## src/rtl/booth_acc.sv

```systemverilog
// Block accumulator behind the Booth multiplier. It sums LEN signed products and presents each block total on a valid/ready port.
// Optional feature: define BOOTH_ACC_SAT_EN to saturate on overflow instead of wrapping.
module booth_acc #(
  parameter int PW  = 16,
  parameter int AW  = 24,
  parameter int LEN = 4
) (
  input  logic          clk,
  input  logic          rst_n,
  input  logic          p_valid,
  output logic          p_ready,
  input  logic [PW-1:0] p_data,
  output logic          acc_valid,
  input  logic          acc_ready,
  output logic [AW-1:0] acc_data,
  output logic          acc_ovf
);

  // The counter only needs to reach LEN-1, because the last product ends the block.
  localparam int CW = (LEN > 1) ? $clog2(LEN) : 1;
  localparam logic [CW-1:0] LAST = CW'(LEN - 1);

  typedef enum logic {ACCUM, DONE} state_t;

  state_t        state_q, state_d;
  logic [AW-1:0] sum_q, sum_d;
  logic [CW-1:0] cnt_q, cnt_d;
  logic          ovf_q, ovf_d;
  logic [AW-1:0] acc_data_q, acc_data_d;
  logic          acc_ovf_q, acc_ovf_d;

  logic [AW:0]   sum_ext;
  logic          add_ovf;
  logic [AW-1:0] sum_next;

  always_comb begin
    sum_ext = {sum_q[AW-1], sum_q} + {{(AW + 1 - PW){p_data[PW-1]}}, p_data};
    add_ovf = sum_ext[AW] ^ sum_ext[AW-1];
  end

`ifdef BOOTH_ACC_SAT_EN
  localparam logic [AW-1:0] SUM_MAX = {1'b0, {(AW - 1){1'b1}}};
  localparam logic [AW-1:0] SUM_MIN = {1'b1, {(AW - 1){1'b0}}};

  // The true sign of the sum is bit AW, so it selects which rail to clamp to.
  always_comb begin
    if (add_ovf) sum_next = sum_ext[AW] ? SUM_MIN : SUM_MAX;
    else         sum_next = sum_ext[AW-1:0];
  end
`else
  always_comb begin
    sum_next = sum_ext[AW-1:0];
  end
`endif

  always_comb begin
    state_d    = state_q;
    sum_d      = sum_q;
    cnt_d      = cnt_q;
    ovf_d      = ovf_q;
    acc_data_d = acc_data_q;
    acc_ovf_d  = acc_ovf_q;
    p_ready    = 1'b0;
    acc_valid  = 1'b0;
    case (state_q)
      ACCUM: begin
        p_ready = 1'b1;
        if (p_valid) begin
          sum_d = sum_next;
          cnt_d = cnt_q + CW'(1);
          ovf_d = ovf_q | add_ovf;
          if (cnt_q == LAST) begin
            acc_data_d = sum_next;
            acc_ovf_d  = ovf_q | add_ovf;
            state_d    = DONE;
          end
        end
      end
      DONE: begin
        acc_valid = 1'b1;
        if (acc_ready) begin
          sum_d   = '0;
          cnt_d   = '0;
          ovf_d   = 1'b0;
          state_d = ACCUM;
        end
      end
      default: state_d = ACCUM;
    endcase
  end

  always_ff @(posedge clk or negedge rst_n) begin
    if (!rst_n) begin
      state_q    <= ACCUM;
      sum_q      <= '0;
      cnt_q      <= '0;
      ovf_q      <= 1'b0;
      acc_data_q <= '0;
      acc_ovf_q  <= 1'b0;
    end else begin
      state_q    <= state_d;
      sum_q      <= sum_d;
      cnt_q      <= cnt_d;
      ovf_q      <= ovf_d;
      acc_data_q <= acc_data_d;
      acc_ovf_q  <= acc_ovf_d;
    end
  end

  assign acc_data = acc_data_q;
  assign acc_ovf  = acc_ovf_q;

endmodule

```

## config.mk

```make
export PLATFORM = asap7
export DESIGN_NAME = booth_acc
export DESIGN_NICKNAME = d
export VERILOG_FILES = /design/src/rtl/booth_acc.sv
export SDC_FILE = /design/constraint.sdc
export NUM_CORES = 1
export LEC_CHECK = 0
export BUFFER_PORTS_ARGS = -buffer_cell BUFx2_ASAP7_75t_R
export CORE_AREA = 0.8 0.8 9.4 18.1
export CORNER = BC
export DETAILED_ROUTE_END_ITERATION = 7
export DIE_AREA = 0 0 10.2 18.9
export MAX_ROUTING_LAYER = M5
export PLACE_DENSITY = 0.59
export SLEW_MARGIN = 5
export SYNTH_ARGS = -nofsm -noshare
export SYNTH_HDL_FRONTEND = slang
export SYNTH_SLANG_ARGS = --single-unit
export TNS_END_PERCENT = 20
```

## constraint.sdc

```tcl
# times in ps, capacitances in fF
create_clock -name clk -period 442 [get_ports clk]
set_input_delay 22.1 -clock clk [delete_from_list [all_inputs] [get_ports clk]]
set_output_delay 22.1 -clock clk [all_outputs]
set_load 1 [all_outputs]
```

After elaboration in Yosys (flattened, before gate mapping)
Cells that the tools add are included.

storage, ports and cells
  flip-flop bits (word level) = 53
  word-level logic and storage cells = 31
  input bits = 20

operators by class
  add/subtract/negate cells = 2
  reductions and logical operators = 2
  muxes and demuxes = 15
  equal/unequal tests = 3
  bitwise gates (word level) = 3

operators with widths
  operator                                                        number
  24-bit 2-to-1 mux                                               2
  24-bit case mux with 2 select lines                             1
  24-bit by 16-bit adder with 25-bit output                       1
  1-bit 2-to-1 mux                                                7
  2-bit 2-to-1 mux                                                2
  2-bit != test (second input constant)                           2
  1-bit case mux with 2 select lines                              2
  2-bit case mux with 2 select lines                              1
  3-bit AND reduction                                             1
  2-bit by 1-bit adder with 2-bit output (second input constant)  1
  2-bit == test (second input constant)                           1
  2-bit AND reduction                                             1
  1-bit inverter                                                  1
  1-bit bitwise OR                                                1
  1-bit bitwise XOR                                               1

Longest topological paths before layout
Gate-level depths: netlist of the first run.

  word-level depth = 5
  gate-level depth with buffers = 12
  mapped depth without buffers = 12

Least setup slack after synthesis of the first run
No wires, ideal clock.

  path kind = register to register
  start point = register sum_q[0]
  end point = register sum_q[22]
  data arrival time = 274.5 ps
  data required time = 426.2 ps
  library setup time = 15.8 ps
  buffers on the path = 0
  slack = 151.8 ps
  clock period less this slack = 290.2 ps
  cell stages (with the launch flop) = 13
  cell sequence = DFFASRHQNx1 INVx1 AND2x2 FAx1 INVx1 MAJx2 AO221x1 OA211x2 AND3x1 AO221x1 AO32x1 XNOR2x2 OAI22x1

between the ends
  cells in the longest elaborated chain, start to end = 3

RTL lines
  element                                    line  RTL
  from (decl)                                26    logic [AW-1:0] sum_q, sum_d;
  from (signal assigned)                     102   sum_q <= sum_d;
  24-bit by 16-bit adder with 25-bit output  37    sum_ext = {sum_q[AW-1], sum_q} + {{(AW + 1 - PW){p_data[PW-1]}}, p_data};
  24-bit 2-to-1 mux                          68    if (p_valid) begin
  24-bit case mux with 2 select lines        65    case (state_q)

Every way passes these cells. The select of a mux whose other input is x is not followed.
A chain may end at the register's enable or synchronous reset.

Final worst setup path of the first run
Same ends and word-level chain as after synthesis.

==> flow_summary.toml, run 1 <==
[cells_and_area]
final.fill_count = 815
diodes = 0
area_delta_synth_final_pct = 15.7
utilization = 0.451
final_layout_size_suffix_gt1_frac = 0.348
final_nets = 540
stdcell_area_sq_um = 66.8

[clock_tree]
clk_latency_ps = 45
h-tree-depth = 2
cts_root_buf = "BUFx4"
clockBufferDepth = 2
cts_resized = 0
cts_tree = "done"
cts.sinks = 53
cts_buffers = 5
clk_pin_slew_worst_paths_ps = 23

[power_and_ir_drop]
ir_drop_v = 0.00306
power.total_uw = 1370
p_leak_uw = 0.0341
power_per_cell_area_nw_per_um2 = 20500

[detailed_routing]
routed-wl-m3_um = 623
vias_per_cell = 6.21
wirelength_um = 1160
wl_m2_um = 442
initialDrtViolationCount = 81
antenna_left = 0
drc = 0
dr_wl_m4_um = 50
drtPass1Iterations = 4
via_count = 4025
wl_per_cell_um = 1.78

[synthesis]
ys.flop_type = "DFFASRHQNx1"
synth_seq_area_share = 0.348
synth_top_area_frac = 0.348
yosys-top-cells-area = "DFFASRHQNx1 (35%), XNOR2x2 (11%), AO21x1 (6.5%)"
synth_common_cells = "INVx1 (58), DFFASRHQNx1 (53), AO21x1 (43)"
synth.distinct_cells = 42
syn_area_sq_um = 57.8
syn_avg_cell_area_sq_um = 0.135
async_reset_ff_frac = 1.00
synth_seq_cells = 53
synth_top_area_cell = "DFFASRHQNx1"
synthCells = 428
yosysMostFrequentCell = "INVx1"
yosysWarnings = 1

[die]
rows = 64
die_area_sq_um = 193
io_pins = 47
start_util = 0.390
fp.dieW_um = 10.2
core_sq_um = 148
die_y_um = 18.9

[setup_path]
required_ps = 472
cp_cell_sequence = "INVx1 -> AND2x2 -> FAx1 -> INVx1 -> MAJx2 -> AO221x1 -> OA211x2 -> AND3x1 -> AO221x1 -> AO32x1 -> XNOR2x2 -> OAI22x1"
critical_path.top_delay_family = "compound AO/OA/AOI/OAI gates"
path_buf_inv = 2
critPathMaxStageDelay_ps = 50
end_kind = "register"
path_class = "register to register"
critPathMaxFanout = 3
cp-start-kind = "register"
arrival_ps = 341
cp_slowest_cell = "DFFASRHQNx1"

[worst_hold_path]
hold_path_class = "input port to register"

[sta]
finalCritPeriodShare = 0.703
fmaxAchievable_mhz = 3220
period_needed_ps = 311
drv_slew = 0
tightest_slew_ps = 178
fin_skew_ps = 3.67
rsz0062_at_grt = "no"
tns_ps = 0
setup_violations = 0
fin_ws_ps = 131
slew_headroom = 0.443
hold_viol = 0

[placed_design]
hpwl_um = 860
gp_congestion = 0.632
dpl_worst_slack_ps = 136
dpl_cell_area_sq_um = 65.7
portBuffers = 46

[grt]
overflow = 0
grt_first_pass_wirelength_um = 1850
grt_pass1_vias = 3815
grtUsageTotal = 0.0977
grt_max_degree = 54

[run]
maxCapViolCount = 0

[status]
status = "completed"
==> where the power goes <==
group | total, uW | switching (uW) | internal (uW)
Clock | 102 | 60.1 | 41.7
Sequential | 400 | 94.8 | 305
Combinational | 866 | 409 | 457
Total | 1370 | 564 | 804
==> sequential cells by signal, indices dropped and copies added (netlist names) <==
signal,count
acc_ovf,1
sum_q,24
cnt_q,2
ovf_q,1
state_q,1
acc_data,24
==> worst register-to-register path, stage delays in order, from the launching register on <==
cell	delay, ps
DFFASRHQNx1	50
INVx1	13
AND2x2	19
FAx1	20
INVx1	19
MAJx2	24
AO221x1	20
OA211x2	27
AND3x1	17
AO221x1	28
AO32x1	24
XNOR2x2	22
OAI22x1	10
==> metal layers <==
metal	global-route usage	part of all wire	vias to the layer above
M7	-	0	-
M6	-	0	0
M5	0.0233	0.034	0
M4	0.0115	0.043	32
M3	0.165	0.54	125
M2	0.162	0.38	2289
M1	-	-	1579
==> path summary, 6_finish.rpt <==
check / start / endpoint / slack (ps) / cells past startpoint
min in group asynchronous: rst_n / acc_data[2]$_DFFE_PN0P_ / 9 / 1
max in group asynchronous: rst_n / sum_q[10]$_DFFE_PN0P_ / 397 / 1
hold reg to reg: acc_ovf$_DFFE_PN0P_ / acc_ovf$_DFFE_PN0P_ / 39 / 1
setup reg to reg: sum_q[0]$_DFFE_PN0P_ / sum_q[22]$_DFFE_PN0P_ / 131 / 12
hold / removal: p_data[1] / sum_q[1]$_DFFE_PN0P_ / 7 / 3
setup / recovery: sum_q[0]$_DFFE_PN0P_ / sum_q[22]$_DFFE_PN0P_ / 131 / 12
==> per-stage QoR <==
stage                     hold WS, ps  instances
final                            6.80        648
after detailed placement         34.5        636
after floorplan                  5.20        480
after global placement           34.7        636
after CTS                        5.86        648
after global routing             5.91        648
==> logic make-up (layout without fill, tap and decap cells) <==
family	after synthesis	after routing	share of synthesized area
compound gates	128	128	0.257
flops	53	53	0.348
other cells	1	53	0.000757
xor+xnor	45	45	0.125
buf+inv	80	120	0.0739
simple gates	116	116	0.183
fa+ha+maj	5	5	0.0126
==> layout by cell type, fill, tap and decap left out, types with 5 or more instances in the layout <==
| cell | instances |
|---|---|
| AO21x1 | 43 |
| AND2x2 | 36 |
| NOR2x1 | 14 |
| INVx1 | 58 |
| NAND2x1 | 20 |
| OA21x2 | 15 |
| DFFASRHQNx1 | 53 |
| XNOR2x2 | 38 |
| TIEHIx1 | 53 |
| AO32x1 | 10 |
| XOR2x2 | 5 |
| AO22x1 | 6 |
| BUFx2 | 51 |
| OAI21x1 | 11 |
| BUFx4 | 5 |
| OAI22x1 | 17 |
| OA211x2 | 6 |
| AND3x1 | 21 |
| OR3x1 | 6 |
| OR2x2 | 6 |
==> layout make-up <==
| cell class | instances | area (sq um) | area share |
|---|---|---|---|
| multi-input combinational | 294 | 33.4 | 0.499 |
| clock inverter | 1 | 0.0729 | 0.00109 |
| sequential | 53 | 20.1 | 0.301 |
| tap | 128 | 3.73 | 0.0558 |
| timing repair buffer | 52 | 3.82 | 0.0571 |
| tie | 53 | 2.32 | 0.0347 |
| clock buffer | 7 | 0.758 | 0.0113 |
| inverter | 60 | 2.67 | 0.0399 |
==> repair_timing <==
item	CTS	global route
setup buffers	0	0
hold endpoints to repair	4	0
hold buffers	4	0
Power figures use the tool's default switching activity.
==> run 2, diff against run 1 <==
PLACE_DENSITY = 0.61   (was 0.59)
clock period = 280 ps   (was 442 ps; I/O delays follow)
==> flow_summary.toml, run 2 (same netlist as run 1, synthesis figures left out) <==
[clock_tree]
cts.sinks = 53
cts_tree = "done"
h-tree-depth = 2
clk_latency_ps = 45
clk_pin_slew_worst_paths_ps = 23
clockBufferDepth = 2
cts_buffers = 5
cts_root_buf = "BUFx4"

[detailed_routing]
dr.max_layer_used = "M5"
dr_wl_m4_um = 57
via_count = 4098
wl_m2_um = 444
initialDrtViolationCount = 82
wirelength_um = 1160
routed-wl-m3_um = 626
wl_per_cell_um = 1.73
drc = 0
vias_per_cell = 6.11
antenna_left = 0
drtPass1Iterations = 3

[sta]
slew_headroom = 0.444
hold_viol = 1
tns_ps = -21.3
fin_skew_ps = 3.52
fmaxAchievable_mhz = 3480
timing.hold.ws_ps = -0.0548
finalCritPeriodShare = 1.03
drv_slew = 0
fin_ws_ps = -7.16
period_needed_ps = 287
tightest_slew_ps = 178
rsz0062_at_grt = "yes"
setup_violations = 5

[setup_path]
required_ps = 310
critPathMaxStageDelay_ps = 46
critPathMaxFanout = 3
r2r_start = "sum_q[0]$_DFFE_PN0P_"
path_class = "register to register"
cp-start-kind = "register"
reg2regPathDepth = 12
regToRegSetupSlack_ps = -7
cp_slowest_cell = "DFFASRHQNx1"
arrival_ps = 317
r2r-end = "sum_q[22]$_DFFE_PN0P_"
end_kind = "register"
cp_cell_sequence = "INVx1 -> AND2x2 -> FAx1 -> INVx1 -> MAJx2 -> AO221x1 -> OA211x2 -> AND3x1 -> AO221x1 -> AO32x1 -> XNOR2x2 -> OAI22x1"

[placed_design]
portBuffers = 46
dp.cells = 652
dpl_cell_area_sq_um = 67.2
gp_congestion = 0.589
dpl_worst_slack_ps = -11.6
hpwl_um = 863

[die]
io_pins = 47
start_util = 0.390
die_y_um = 18.9
fp.dieW_um = 10.2
core_sq_um = 148
die_area_sq_um = 193
rows = 64

[status]
violations = "hold timing, setup timing"
status = "complete, but fails checks"

[run]
maxCapViolCount = 0

[grt]
grt_pass1_vias = 3928
grtUsageTotal = 0.0988
grt_first_pass_wirelength_um = 1870
grt_max_degree = 54
overflow = 0

[cells_and_area]
area_delta_synth_final_pct = 19.2
final_layout_size_suffix_gt1_frac = 0.378
final_nets = 563
final.fill_count = 832
multiInputGateArea_sq_um = 33.4
final_common_cell = "INVx1"
stdcell_area_sq_um = 68.9
mostFrequentLayoutCells = "INVx1 (58), DFFASRHQNx1 (53), TIEHIx1 (53), BUFx2 (52), AO21x1 (42)"
diodes = 0
fin_cells = 671
regArea_sq_um = 20.1

[power_and_ir_drop]
ir_drop_v = 0.00554
power_per_cell_area_nw_per_um2 = 32300
p_leak_uw = 0.0358

[worst_hold_path]
hold_path_class = "input port to async pin"
## run 2: per-layer routing
metal  track usage  vias up
M2           0.169     2305
M7               -        -
M5          0.0210        0
M3           0.166      147
M1               -     1623
M6               -        0
M4          0.0111       23
## run 2: final cells by class
| class | instances | area share |
|---|---|---|
| Clock buffer | 6 | 0.00994 |
| Inverter | 60 | 0.0387 |
| Timing Repair Buffer | 75 | 0.0850 |
| Clock inverter | 2 | 0.00233 |
| Multi-Input combinational cell | 294 | 0.485 |
| Tap cell | 128 | 0.0542 |
| Tie cell | 53 | 0.0336 |
| Sequential cell | 53 | 0.292 |
## run 2: worst max-delay path by stage
stage	start	endpoint	depth (start not counted)
finish	sum_q[0]$_DFFE_PN0P_	sum_q[22]$_DFFE_PN0P_	12
global route	sum_q[0]$_DFFE_PN0P_	acc_data[14]$_DFFE_PN0P_	13
CTS	sum_q[0]$_DFFE_PN0P_	sum_q[22]$_DFFE_PN0P_	12
detailed placement	sum_q[0]$_DFFE_PN0P_	sum_q[22]$_DFFE_PN0P_	12
global placement	sum_q[0]$_DFFE_PN0P_	sum_q[22]$_DFFE_PN0P_	12
floorplan	sum_q[0]$_DFFE_PN0P_	sum_q[22]$_DFFE_PN0P_	12
## run 2: repair_timing
| item | CTS | global route |
|---|---|---|
| hold endpoints to repair | 5 | 0 |
| resized for setup | 0 | 1 |
| pin swaps | 10 | 7 |
| setup endpoints to repair | 8 | 15 |
| hold buffers | 6 | 0 |
| setup buffers | 3 | 2 |
## run 2: worst max-delay path, delay by kind of cell (launching register included)
| family | cells | cell delay [ps] |
|---|---|---|
| adder cells (fa/ha/maj) | 2 | 42 |
| flip-flops | 1 | 46 |
| buffers and inverters | 2 | 23 |
| AND/OR/NAND/NOR | 2 | 33 |
| AO/OA/AOI/OAI | 5 | 107 |
| XOR/XNOR | 1 | 21 |
## run 2: per-stage QoR
stage,total power (uW),util,hold slack (ps)
floorplan,1820,-,-2.90
global placement,2050,0.453,25.8
detailed placement,2060,0.453,26.0
CTS,2240,0.463,4.21
global route,2320,0.465,1.96
finish,2230,0.465,-0.0548
## run 2: report_power, final
part	leakage [uW]	internal (uW)	switching [uW]
logic	0.0290	778	674
registers	0.00614	481	135
clock network	0.000647	63.6	96.2
==> run 3, diff against run 2 <==
CTS_BUF_LIST = BUFx8_ASAP7_75t_R   (was not set)
GPL_TIMING_DRIVEN = 0   (was not set)
==> flow_summary.toml, run 3 (same netlist as run 1, synthesis figures left out) <==
[sta]
fin_skew_ps = 3.10
drv_slew = 0
hold_viol = 0
tightest_slew_ps = 184
fmaxAchievable_mhz = 3410
fin_ws_ps = -13.5
timing.hold.ws_ps = 1.82
finalCritPeriodShare = 1.05
setup_violations = 11
rsz0062_at_grt = "yes"
period_needed_ps = 294
slew_headroom = 0.424

[setup_path]
cp-start-kind = "register"
cp_cell_sequence = "INVx1 -> AND2x2 -> FAx1 -> INVx1 -> MAJx2 -> AO221x1 -> OA211x2 -> AND3x1 -> AO221x1 -> AO32x1 -> XNOR2x2 -> OAI22x1"
cp_slowest_cell = "DFFASRHQNx1"
critPathMaxStageDelay_ps = 44
path_class = "register to register"
regToRegSetupSlack_ps = -14
required_ps = 306
r2r_start = "sum_q[0]$_DFFE_PN0P_"
end_kind = "register"
startpoint = "sum_q[0]$_DFFE_PN0P_"
arrival_ps = 319
critPathMaxFanout = 3
reg2regPathDepth = 12
r2r-end = "sum_q[22]$_DFFE_PN0P_"

[detailed_routing]
dr_wl_m4_um = 69
vias_per_cell = 6.25
wl_m2_um = 466
wl_per_cell_um = 1.85
via_count = 4177
wirelength_um = 1240
drtPass1Iterations = 4
drc = 0
routed-wl-m3_um = 671
antenna_left = 0
initialDrtViolationCount = 108

[clock_tree]
cts_buffers = 5
h-tree-depth = 2
cts_tree = "done"
clk_latency_ps = 40
cts_root_buf = "BUFx8"
cts_resized = 0
cts.sinks = 53
clockBufferDepth = 2
clk_pin_slew_worst_paths_ps = 17

[placed_design]
gp_congestion = 0.602
hpwl_um = 923
dpl_worst_slack_ps = -31.9
dp.cells = 652
portBuffers = 44

[cells_and_area]
fin_cells = 668
mostFrequentLayoutCells = "BUFx2 (63), INVx1 (58), DFFASRHQNx1 (53), TIEHIx1 (53), AO21x1 (43)"
area_delta_synth_final_pct = 19.6
final_nets = 560
utilization = 0.466
final_layout_size_suffix_gt1_frac = 0.372
diodes = 0
final_common_cell = "BUFx2"

[run]
maxCapViolCount = 0

[die]
core_sq_um = 148
die_y_um = 18.9
rows = 64
fp.dieW_um = 10.2
start_util = 0.390
io_pins = 47
die_area_sq_um = 193

[grt]
grt_first_pass_wirelength_um = 1960
overflow = 0
grt_max_degree = 54
grt_pass1_vias = 3961
grtUsageTotal = 0.106

[power_and_ir_drop]
ir_drop_v = 0.00570
p_leak_uw = 0.0359
power.total_uw = 2260
power_per_cell_area_nw_per_um2 = 32600

[worst_hold_path]
worstHoldStart = "acc_ready"
hold_path_class = "input port to register"
holdPathStages = 3
min_to = "cnt_q[1]$_DFFE_PN0P_"

[status]
status = "complete, but fails checks"
violations = "setup timing"
## run 3: how the worst max path moves through the flow
stage	end	cells past startpoint
after floorplan	sum_q[22]$_DFFE_PN0P_	12
after global placement	sum_q[22]$_DFFE_PN0P_	12
after detailed placement	sum_q[22]$_DFFE_PN0P_	12
after CTS	sum_q[22]$_DFFE_PN0P_	12
after global routing	sum_q[22]$_DFFE_PN0P_	12
final	sum_q[22]$_DFFE_PN0P_	12
## run 3: worst max-delay path: cells and delay by family (launching register included)
kind                     cells  cell delay, ps
XOR/XNOR                     1              23
AO/OA/AOI/OAI                5             108
buffers and inverters        2              25
adder cells (fa/ha/maj)      2              42
AND/OR/NAND/NOR              2              35
flip-flops                   1              44
## run 3: layout make-up
cell class                 instances  area [sq um]
timing repair buffer              52          3.86
multi-input combinational        294          33.4
clock inverter                     3         0.554
sequential                        53          20.1
tap                              128          3.73
buffer                            20          1.60
inverter                          60          2.67
fill                             814          79.3
clock buffer                       5         0.875
tie                               53          2.32
## run 3: metrics by stage
step           instance area, sq um  setup TNS (ps)
2_1_floorplan                  60.1           -26.8
3_3_place_gp                   67.0            -211
3_5_place_dp                   67.0            -220
4_1_cts                        69.0            -106
5_1_grt                        69.1            -218
6_report                       69.1           -86.7
## run 3: metal layers
metal | part of all wire | global-route usage
M6 | 0 | -
M5 | 0.023 | 0.0198
M4 | 0.056 | 0.0132
M2 | 0.38 | 0.179
M7 | 0 | -
M3 | 0.54 | 0.179
## run 3: timing repair
| item | in CTS | in global routing |
|---|---|---|
| pin swaps | 3 | 4 |
| setup buffers | 4 | 1 |
| cloned | 0 | 0 |
| hold buffers | 3 | 0 |
| hold endpoints to repair | 4 | 0 |
| setup endpoints to repair | 14 | 14 |
## run 3: power breakdown
part	switching (uW)	leakage [uW]	internal, uW	total (uW)
Combinational	700	0.0287	750	1450
Clock	117	0.00104	91.9	209
Sequential	114	0.00614	483	598
Total	931	0.0359	1320	2260
